--- src/rtl/riscv_pkg.sv ---
// -----------------------------------------------------------------------------
// riscv_pkg
// Shared definitions for the RISC-V front end: data-path width, PCSrc
// encodings, the canonical NOP, the decode payload struct, the fetch FSM
// state enum and a small PC increment helper.
// Optional feature macro: FETCH_ALIGN_CHECK_EN (adds the ERR fetch state).
// -----------------------------------------------------------------------------
package riscv_pkg;

    localparam int unsigned XLEN = 32;

    localparam logic [1:0] PCSRC_PLUS4  = 2'b00;
    localparam logic [1:0] PCSRC_TARGET = 2'b01;
    localparam logic [1:0] PCSRC_JALR   = 2'b10;

    localparam logic [XLEN-1:0] NOP_INSTR = 32'h0000_0013;

    // Instruction word and its address, as handed to decode
    typedef struct packed {
        logic [XLEN-1:0] instr;
        logic [XLEN-1:0] pc;
    } fetch_pkt_t;

    typedef enum logic [2:0] {
        ST_IDLE,
        ST_REQ,
        ST_WAIT,
        ST_HOLD
`ifdef FETCH_ALIGN_CHECK_EN
        , ST_ERR
`endif
    } fetch_state_e;

    // Sequential successor; wraps modulo 2^32
    function automatic logic [XLEN-1:0] pc_plus4(input logic [XLEN-1:0] pc);
        return pc + XLEN'(4);
    endfunction

endpackage

--- src/rtl/instr_fetch_if.sv ---
// -----------------------------------------------------------------------------
// instr_fetch_if
// Bundles the instruction-memory request/grant/response bus and the
// decode valid/ready bus of the fetch unit.
//   master : the fetch unit (drives imem_req/imem_addr and the instr_* outputs)
//   slave  : memory + decode side (drives grant, read data, ready, PCSrc,
//            pc_target, alu_result)
// -----------------------------------------------------------------------------
interface instr_fetch_if;
    import riscv_pkg::*;

    // instruction memory side
    logic            imem_req;
    logic [XLEN-1:0] imem_addr;
    logic            imem_gnt;
    logic            imem_rvalid;
    logic [XLEN-1:0] imem_rdata;

    // decode side
    logic            instr_valid;
    logic [XLEN-1:0] instr;
    logic [XLEN-1:0] instr_pc;
    logic [XLEN-1:0] instr_pc_plus4;
    logic            instr_ready;
    logic [1:0]      PCSrc;
    logic [XLEN-1:0] pc_target;
    logic [XLEN-1:0] alu_result;

    logic            fetch_misaligned;

    modport master (
        output imem_req, imem_addr,
        input  imem_gnt, imem_rvalid, imem_rdata,
        output instr_valid, instr, instr_pc, instr_pc_plus4, fetch_misaligned,
        input  instr_ready, PCSrc, pc_target, alu_result
    );

    modport slave (
        input  imem_req, imem_addr,
        output imem_gnt, imem_rvalid, imem_rdata,
        input  instr_valid, instr, instr_pc, instr_pc_plus4, fetch_misaligned,
        output instr_ready, PCSrc, pc_target, alu_result
    );

endinterface

--- src/rtl/instr_fetch_next_pc_sel.sv ---
// -----------------------------------------------------------------------------
// next_pc_sel
// Combinational next-PC mux over PC+4, pc_target and alu_result.
//   i_pc           : current fetch PC
//   i_pcsrc        : PCSrc select (11 behaves as PC+4)
//   i_pc_target    : branch / JAL target
//   i_alu_result   : JALR target
//   o_next_pc_c    : selected next PC
//   o_misaligned_c : selected target not word aligned (only with
//                    FETCH_ALIGN_CHECK_EN; otherwise the low bits are cleared)
// -----------------------------------------------------------------------------
module next_pc_sel
    import riscv_pkg::*;
(
    input  logic [XLEN-1:0] i_pc,
    input  logic [1:0]      i_pcsrc,
    input  logic [XLEN-1:0] i_pc_target,
    input  logic [XLEN-1:0] i_alu_result,
`ifdef FETCH_ALIGN_CHECK_EN
    output logic            o_misaligned_c,
`endif
    output logic [XLEN-1:0] o_next_pc_c
);

    localparam logic [XLEN-1:0] ALIGN_MASK = ~XLEN'(3);

    logic [XLEN-1:0] w_sel_pc;

    // PCSrc mux; the reserved encoding falls back to sequential
    always_comb begin
        w_sel_pc = pc_plus4(i_pc);
        case (i_pcsrc)
            PCSRC_TARGET: w_sel_pc = i_pc_target;
            PCSRC_JALR:   w_sel_pc = i_alu_result;
            default:      w_sel_pc = pc_plus4(i_pc);
        endcase
    end

`ifdef FETCH_ALIGN_CHECK_EN
    assign o_misaligned_c = (w_sel_pc[1:0] != 2'b00);
    assign o_next_pc_c    = w_sel_pc;
`else
    assign o_next_pc_c    = w_sel_pc & ALIGN_MASK;
`endif

endmodule

--- src/rtl/instr_fetch.sv ---
// -----------------------------------------------------------------------------
// instr_fetch
// Instruction fetch unit: owns the PC, fetches one word at a time over the
// imem request/grant/response bus and holds it for decode until accepted,
// then advances the PC according to PCSrc.
//   clk, rst_n : clock, asynchronous active-low reset
//   bus        : instr_fetch_if.master (imem bus + decode bus, see interface)
//   RESET_PC   : first fetch address after reset (word aligned)
// Optional feature macro: FETCH_ALIGN_CHECK_EN -- a misaligned next PC traps
// into a sticky ERR state with fetch_misaligned set; left only by reset.
// All outputs are registered.
// -----------------------------------------------------------------------------
module instr_fetch
    import riscv_pkg::*;
#(
    parameter logic [31:0] RESET_PC = 32'h0000_0000
)
(
    input  logic          clk,
    input  logic          rst_n,
    instr_fetch_if.master bus
);

    fetch_state_e    r_state;
    logic [XLEN-1:0] r_pc;
    logic            r_imem_req;
    logic            r_instr_valid;
    fetch_pkt_t      r_pkt;
    logic [XLEN-1:0] r_pc_plus4;
    logic [XLEN-1:0] w_next_pc_c;
`ifdef FETCH_ALIGN_CHECK_EN
    logic            r_misaligned;
    logic            w_misaligned_c;
`endif

    next_pc_sel u_next_pc_sel (
        .i_pc           (r_pc),
        .i_pcsrc        (bus.PCSrc),
        .i_pc_target    (bus.pc_target),
        .i_alu_result   (bus.alu_result),
`ifdef FETCH_ALIGN_CHECK_EN
        .o_misaligned_c (w_misaligned_c),
`endif
        .o_next_pc_c    (w_next_pc_c)
    );

    // Fetch FSM with registered outputs; inputs outside their state are ignored
    always_ff @(posedge clk or negedge rst_n) begin
        if (!rst_n) begin
            r_state       <= ST_IDLE;
            r_pc          <= RESET_PC;
            r_imem_req    <= 1'b0;
            r_instr_valid <= 1'b0;
            r_pkt         <= '{instr: NOP_INSTR, pc: RESET_PC};
            r_pc_plus4    <= pc_plus4(RESET_PC);
`ifdef FETCH_ALIGN_CHECK_EN
            r_misaligned  <= 1'b0;
`endif
        end else begin
            case (r_state)
                ST_IDLE: begin
                    r_imem_req <= 1'b1;
                    r_state    <= ST_REQ;
                end
                ST_REQ: begin
                    // address is r_pc, which only moves on accept
                    if (bus.imem_gnt) begin
                        r_imem_req <= 1'b0;
                        r_state    <= ST_WAIT;
                    end
                end
                ST_WAIT: begin
                    if (bus.imem_rvalid) begin
                        r_pkt         <= '{instr: bus.imem_rdata, pc: r_pc};
                        r_pc_plus4    <= pc_plus4(r_pc);
                        r_instr_valid <= 1'b1;
                        r_state       <= ST_HOLD;
                    end
                end
                ST_HOLD: begin
                    if (bus.instr_ready) begin
                        r_instr_valid <= 1'b0;
`ifdef FETCH_ALIGN_CHECK_EN
                        if (w_misaligned_c) begin
                            r_misaligned <= 1'b1;
                            r_state      <= ST_ERR;
                        end else begin
                            r_pc       <= w_next_pc_c;
                            r_imem_req <= 1'b1;
                            r_state    <= ST_REQ;
                        end
`else
                        r_pc       <= w_next_pc_c;
                        r_imem_req <= 1'b1;
                        r_state    <= ST_REQ;
`endif
                    end
                end
`ifdef FETCH_ALIGN_CHECK_EN
                ST_ERR: begin
                    r_imem_req    <= 1'b0;
                    r_instr_valid <= 1'b0;
                end
`endif
                default: begin
                    r_imem_req    <= 1'b0;
                    r_instr_valid <= 1'b0;
                    r_state       <= ST_IDLE;
                end
            endcase
        end
    end

    assign bus.imem_req       = r_imem_req;
    assign bus.imem_addr      = r_pc;
    assign bus.instr_valid    = r_instr_valid;
    assign bus.instr          = r_pkt.instr;
    assign bus.instr_pc       = r_pkt.pc;
    assign bus.instr_pc_plus4 = r_pc_plus4;
`ifdef FETCH_ALIGN_CHECK_EN
    assign bus.fetch_misaligned = r_misaligned;
`else
    assign bus.fetch_misaligned = 1'b0;
`endif

endmodule

--- src/flat_wrapper.sv ---
// flat-port wrapper written by rule: the top's interface ports become plain ports
module instr_fetch_flat import riscv_pkg::*;
#(
    parameter logic [31:0] RESET_PC = 32'h0000_0000
)
  (clk, rst_n, bus_imem_req, bus_imem_addr, bus_imem_gnt, bus_imem_rvalid, bus_imem_rdata, bus_instr_valid, bus_instr, bus_instr_pc, bus_instr_pc_plus4, bus_fetch_misaligned, bus_instr_ready, bus_PCSrc, bus_pc_target, bus_alu_result);
  instr_fetch_if bus_i ();
  input  logic clk;
  input  logic rst_n;
  output wire logic [$bits(bus_i.imem_req)-1:0] bus_imem_req;
  output wire logic [$bits(bus_i.imem_addr)-1:0] bus_imem_addr;
  input wire logic [$bits(bus_i.imem_gnt)-1:0] bus_imem_gnt;
  input wire logic [$bits(bus_i.imem_rvalid)-1:0] bus_imem_rvalid;
  input wire logic [$bits(bus_i.imem_rdata)-1:0] bus_imem_rdata;
  output wire logic [$bits(bus_i.instr_valid)-1:0] bus_instr_valid;
  output wire logic [$bits(bus_i.instr)-1:0] bus_instr;
  output wire logic [$bits(bus_i.instr_pc)-1:0] bus_instr_pc;
  output wire logic [$bits(bus_i.instr_pc_plus4)-1:0] bus_instr_pc_plus4;
  output wire logic [$bits(bus_i.fetch_misaligned)-1:0] bus_fetch_misaligned;
  input wire logic [$bits(bus_i.instr_ready)-1:0] bus_instr_ready;
  input wire logic [$bits(bus_i.PCSrc)-1:0] bus_PCSrc;
  input wire logic [$bits(bus_i.pc_target)-1:0] bus_pc_target;
  input wire logic [$bits(bus_i.alu_result)-1:0] bus_alu_result;
  assign bus_imem_req = bus_i.imem_req;
  assign bus_imem_addr = bus_i.imem_addr;
  assign bus_i.imem_gnt = bus_imem_gnt;
  assign bus_i.imem_rvalid = bus_imem_rvalid;
  assign bus_i.imem_rdata = bus_imem_rdata;
  assign bus_instr_valid = bus_i.instr_valid;
  assign bus_instr = bus_i.instr;
  assign bus_instr_pc = bus_i.instr_pc;
  assign bus_instr_pc_plus4 = bus_i.instr_pc_plus4;
  assign bus_fetch_misaligned = bus_i.fetch_misaligned;
  assign bus_i.instr_ready = bus_instr_ready;
  assign bus_i.PCSrc = bus_PCSrc;
  assign bus_i.pc_target = bus_pc_target;
  assign bus_i.alu_result = bus_alu_result;
  instr_fetch #(.RESET_PC(RESET_PC)) u_core (.clk(clk), .rst_n(rst_n), .bus(bus_i));
endmodule
--- config.mk ---
export PLATFORM = asap7
export DESIGN_NAME = instr_fetch_flat
export DESIGN_NICKNAME = d
export VERILOG_FILES = /design/src/rtl/riscv_pkg.sv /design/src/rtl/instr_fetch_if.sv /design/src/rtl/instr_fetch_next_pc_sel.sv /design/src/rtl/instr_fetch.sv /design/src/flat_wrapper.sv
export SDC_FILE = /design/constraint.sdc
export NUM_CORES = 1
export LEC_CHECK = 0
export BUFFER_PORTS_ARGS = -buffer_cell BUFx2_ASAP7_75t_R
export CORE_ASPECT_RATIO = 1.75
export CORE_MARGIN = 2.5
export CORE_UTILIZATION = 48
export CORNER = TC
export DETAILED_ROUTE_END_ITERATION = 10
export PLACE_DENSITY = 0.88
export SLEW_MARGIN = 20
export SYNTH_ARGS = -nofsm -noshare
export SYNTH_HDL_FRONTEND = slang
export SYNTH_SLANG_ARGS = --single-unit
--- constraint.sdc ---
# times in ps, capacitances in fF
create_clock -name clk -period 270 [get_ports clk]
set_input_delay 27 -clock clk [delete_from_list [all_inputs] [get_ports clk]]
set_output_delay 27 -clock clk [all_outputs]
set_load 5 [all_outputs]
==> impl_metrics.xml <==
<?xml version="1.0" encoding="UTF-8"?>
<metrics>
  <group name="floorplanning">
    <metric name="die_w" unit="um">15.81</metric>
    <metric name="placeableCoreArea" unit="sq um">200.2</metric>
    <metric name="initial_core_util" unit="%">49.07</metric>
    <metric name="io-pin-count" unit="">234</metric>
    <metric name="placementRows" unit="">69</metric>
    <metric name="die_height" unit="um">23.93</metric>
    <metric name="fp.dieArea" unit="sq um">378.4</metric>
  </group>
  <group name="timing">
    <metric name="timing.final.max_slew_violations" unit="">0</metric>
    <metric name="final_setup_margin" unit="ps">-28.81</metric>
    <metric name="setup_total_negative_slack" unit="ps">-790.9</metric>
    <metric name="timing.max_slew.rel_slack" unit="%">55.91</metric>
    <metric name="fmaxAchievable" unit="MHz">3347</metric>
    <metric name="worst_pin_slew" unit="ps">141.1</metric>
    <metric name="finalClockSkew" unit="ps">5.534</metric>
    <metric name="grt_setup_unrepaired" unit="">yes</metric>
    <metric name="hold_worst_slack" unit="ps">3.523</metric>
    <metric name="hold_viol_final" unit="">0</metric>
    <metric name="setup_viol" unit="">44</metric>
    <metric name="finalCritPeriodShare" unit="%">110.7</metric>
    <metric name="fin_crit_period" unit="ps">298.8</metric>
  </group>
  <group name="routing">
    <metric name="remaining_design_rule_violation_count" unit="">0</metric>
    <metric name="firstDrtPassIters" unit="">4</metric>
    <metric name="antenna_violating_nets_post_route" unit="">0</metric>
    <metric name="number_of_vias_after_detailed_routing" unit="">9179</metric>
    <metric name="routed_wirelength" unit="um">3237</metric>
    <metric name="drt-vias-per-instance" unit="">6.492</metric>
    <metric name="wl_per_cell" unit="um">2.289</metric>
    <metric name="detailedRoute.firstIterationViolations" unit="">321</metric>
  </group>
  <group name="status">
    <metric name="result_of_the_run" unit="">complete, but fails checks</metric>
    <metric name="failed_checks" unit="">setup timing</metric>
  </group>
  <group name="clocking">
    <metric name="cts_htree_levels" unit="">4</metric>
    <metric name="cts-buffers-inserted" unit="">17</metric>
    <metric name="cts_sinks" unit="">126</metric>
    <metric name="max-clock-path-buffers" unit="">2</metric>
    <metric name="worstSkewPairLatency" unit="ps">85</metric>
    <metric name="cts.root.buffer_cell" unit="">BUFx4</metric>
    <metric name="cts_tree" unit="">built</metric>
    <metric name="cts.reportedPaths.clkPinSlew" unit="ps">16</metric>
  </group>
  <group name="cells_and_area">
    <metric name="postLayoutCellArea" unit="sq um">145.4</metric>
    <metric name="design.final.nets" unit="">1366</metric>
    <metric name="antenna_cells" unit="">0</metric>
    <metric name="layout_commonest_cell" unit="">BUFx2</metric>
    <metric name="most-common-layout-cells" unit="">BUFx2, DFFASRHQNx1, TIEHIx1</metric>
    <metric name="area_growth_syn_to_layout" unit="%">47.97</metric>
    <metric name="final_layout_size_suffix_gt1_share" unit="%">50.39</metric>
  </group>
  <group name="pwr">
    <metric name="leakage" unit="nW">112.8</metric>
    <metric name="power" unit="W">0.003570</metric>
    <metric name="peakVddDrop" unit="mV">10.31</metric>
    <metric name="combinational_fraction_of_design_power" unit="%">55.8</metric>
    <metric name="internal-power" unit="W">0.002027</metric>
    <metric name="pwr-share-clk" unit="%">15.3</metric>
    <metric name="power.net_switching" unit="W">0.001543</metric>
    <metric name="power.sequential.fraction" unit="%">28.9</metric>
    <metric name="switching_share" unit="%">43.22</metric>
    <metric name="power_density" unit="nW/um^2">24560</metric>
  </group>
  <group name="synth">
    <metric name="synthDominantCellAreaShare" unit="%">48.62</metric>
    <metric name="synth.ff_latch_count" unit="">126</metric>
    <metric name="post_synth_num_cell_types" unit="">38</metric>
    <metric name="synth.cell_area" unit="sq um">98.24</metric>
    <metric name="synth_largest_area_cell" unit="">DFFASRHQNx1</metric>
    <metric name="yosys_warnings" unit="">1</metric>
    <metric name="synth_top_cells_by_area" unit="">DFFASRHQNx1, AO21x1, INVx1, AND2x2, OA21x2</metric>
    <metric name="synthCells" unit="">709</metric>
    <metric name="mean_instance_size_in_the_synthesized_netlist" unit="sq um">0.1386</metric>
    <metric name="synth_seq_area_share" unit="%">48.62</metric>
  </group>
  <group name="grt">
    <metric name="first_pass_grt_wire_length" unit="um">4692</metric>
    <metric name="global_route.usage.total" unit="%">9.898</metric>
    <metric name="first_global_vias" unit="">8494</metric>
    <metric name="grt.m4_usage" unit="%">4.883</metric>
    <metric name="m3_usage" unit="%">21.40</metric>
    <metric name="globalRoute.busiestLayer" unit="">M3</metric>
    <metric name="largest_net_degree_at_the_start_of_global_routing" unit="">55</metric>
    <metric name="use_m2" unit="%">18.19</metric>
    <metric name="globalRoute.totalOverflow" unit="">0</metric>
  </group>
  <group name="worst_setup_path">
    <metric name="critPathCaptureType" unit="">register</metric>
    <metric name="cp_data_required_time" unit="ps">334</metric>
    <metric name="crit_fanout" unit="">4</metric>
    <metric name="crit_arrival" unit="ps">362</metric>
    <metric name="start_kind" unit="">register</metric>
    <metric name="timing.setup.critical_path_class" unit="">register to register</metric>
  </group>
  <group name="placement">
    <metric name="port-buffer-count" unit="">222</metric>
    <metric name="dp_hpwl" unit="um">2302</metric>
    <metric name="place_ws" unit="ps">-34.05</metric>
    <metric name="instance_area_at_placement" unit="sq um">127.1</metric>
    <metric name="globalplace.congestion" unit="">0.5921</metric>
  </group>
  <group name="worst_hold_path">
    <metric name="worstHoldPathType" unit="">input pin to register</metric>
  </group>
  <group name="job">
    <metric name="drv_cap" unit="">0</metric>
  </group>
</metrics>
==> through the flow <==
step,instances,util [%]
finish,1414,72.61
global route,1414,72.61
CTS,1399,71.58
detailed placement,1219,63.47
global placement,1219,63.47
floorplan,840,-
==> what timing repair did <==
| action | in CTS | in global routing |
|---|---|---|
| resized for setup | 9 | 24 |
| setup buffers | 12 | 13 |
| hold buffers | 136 | 3 |
| cloned | 0 | 0 |
| endpoints found under the setup margin | 46 | 57 |
| pin swaps | 27 | 18 |
| hold endpoints to repair | 86 | 3 |
==> power by group through the flow <==
stage	Sequential, W	Combinational [W]	Clock [W]
after floorplan	0.00106	0.00125	0
after global routing	0.00104	0.00206	0.000567
after detailed placement	0.00104	0.00186	0
after CTS	0.00103	0.00193	0.000549
after global placement	0.00104	0.00184	0
final	0.00103	0.00199	0.000547
==> Yosys cell counts <==
library cell	count
AO222x2	3
OR3x1	17
OAI22x1	2
INVx1	131
AOI211x1	2
AND5x1	1
AND4x1	1
OR2x2	6
XNOR2x2	6
OA22x2	2
BUFx4f	1
TIELOx1	1
OR2x4	2
OR5x1	3
NOR2x1	10
BUFx2	48
AO21x1	77
AO22x2	2
OA211x2	9
OR4x1	14
AND3x1	17
NAND2x1	44
OA21x2	44
AO221x2	1
BUFx3	4
AND2x2	59
AOI21x1	8
DFFASRHQNx1	126
OR3x2	1
AOI22x1	12
AO221x1	10
TIEHIx1	1
XNOR2x1	2
OR5x2	1
OAI21x1	13
OR4x2	1
BUFx6f	2
AO22x1	25
==> final cells by class <==
cell class,count,area [sq um]
tap,138,4.024
multi-input combinational,395,40.79
sequential,126,47.76
tie,133,5.817
clock inverter,15,1.604
timing repair buffer,459,36.11
inverter,131,5.876
clock buffer,17,3.368
fill,853,54.84
==> worst max-delay path, stage by stage (launching register included) <==
cell	delay (ps)
DFFASRHQNx1	63
OR5x1	59
OR4x2	53
BUFx3	26
OR3x1	35
NAND2x1	18
AO22x1	24
==> layer usage <==
metal / up-vias / routed length (um)
M1: 3299 / -
M2: 4850 / 900
M3: 863 / 1633
M4: 167 / 495
M5: 0 / 208
M6: 0 / 0
M7: - / 0
==> cells by family (layout without fill, tap and decap cells) <==
logic type / count (synthesis) / in the layout / share of synthesized area, %
buf+inv: 186 / 622 / 10.17
flops: 126 / 126 / 48.62
xor+xnor: 8 / 8 / 1.336
other cells: 2 / 133 / 0.08905
compound gates: 210 / 210 / 23.54
simple gates: 177 / 177 / 16.25
==> registers in the layout (all words and copies together) (netlist names) <==
| signal | flops |
|---|---|
| u_core.bus.imem_addr | 30 |
| u_core.bus.imem_req | 1 |
| u_core.bus.instr | 32 |
| u_core.bus.instr_pc | 30 |
| u_core.bus.instr_pc_plus4 | 30 |
| u_core.bus.instr_valid | 1 |
| u_core.r_state | 2 |
==> path summary, 6_finish.rpt <==
path	from	endpoint	slack, ps	cells after the start
worst min register to register	u_core.bus.instr_pc[28]	u_core.bus.instr_pc[28]	59	1
max in group asynchronous	rst_n	u_core.bus.instr[1]	150	5
min in group asynchronous	rst_n	u_core.bus.instr[22]	15	5
worst min-delay path	bus_pc_target[14]	u_core.bus.imem_addr[14]	4	5
worst max-delay path	u_core.bus.imem_addr[9]	u_core.bus.instr_pc_plus4[26]	-29	6
worst max register to register	u_core.bus.imem_addr[9]	u_core.bus.instr_pc_plus4[26]	-29	6
Power figures use the tool's default switching activity.
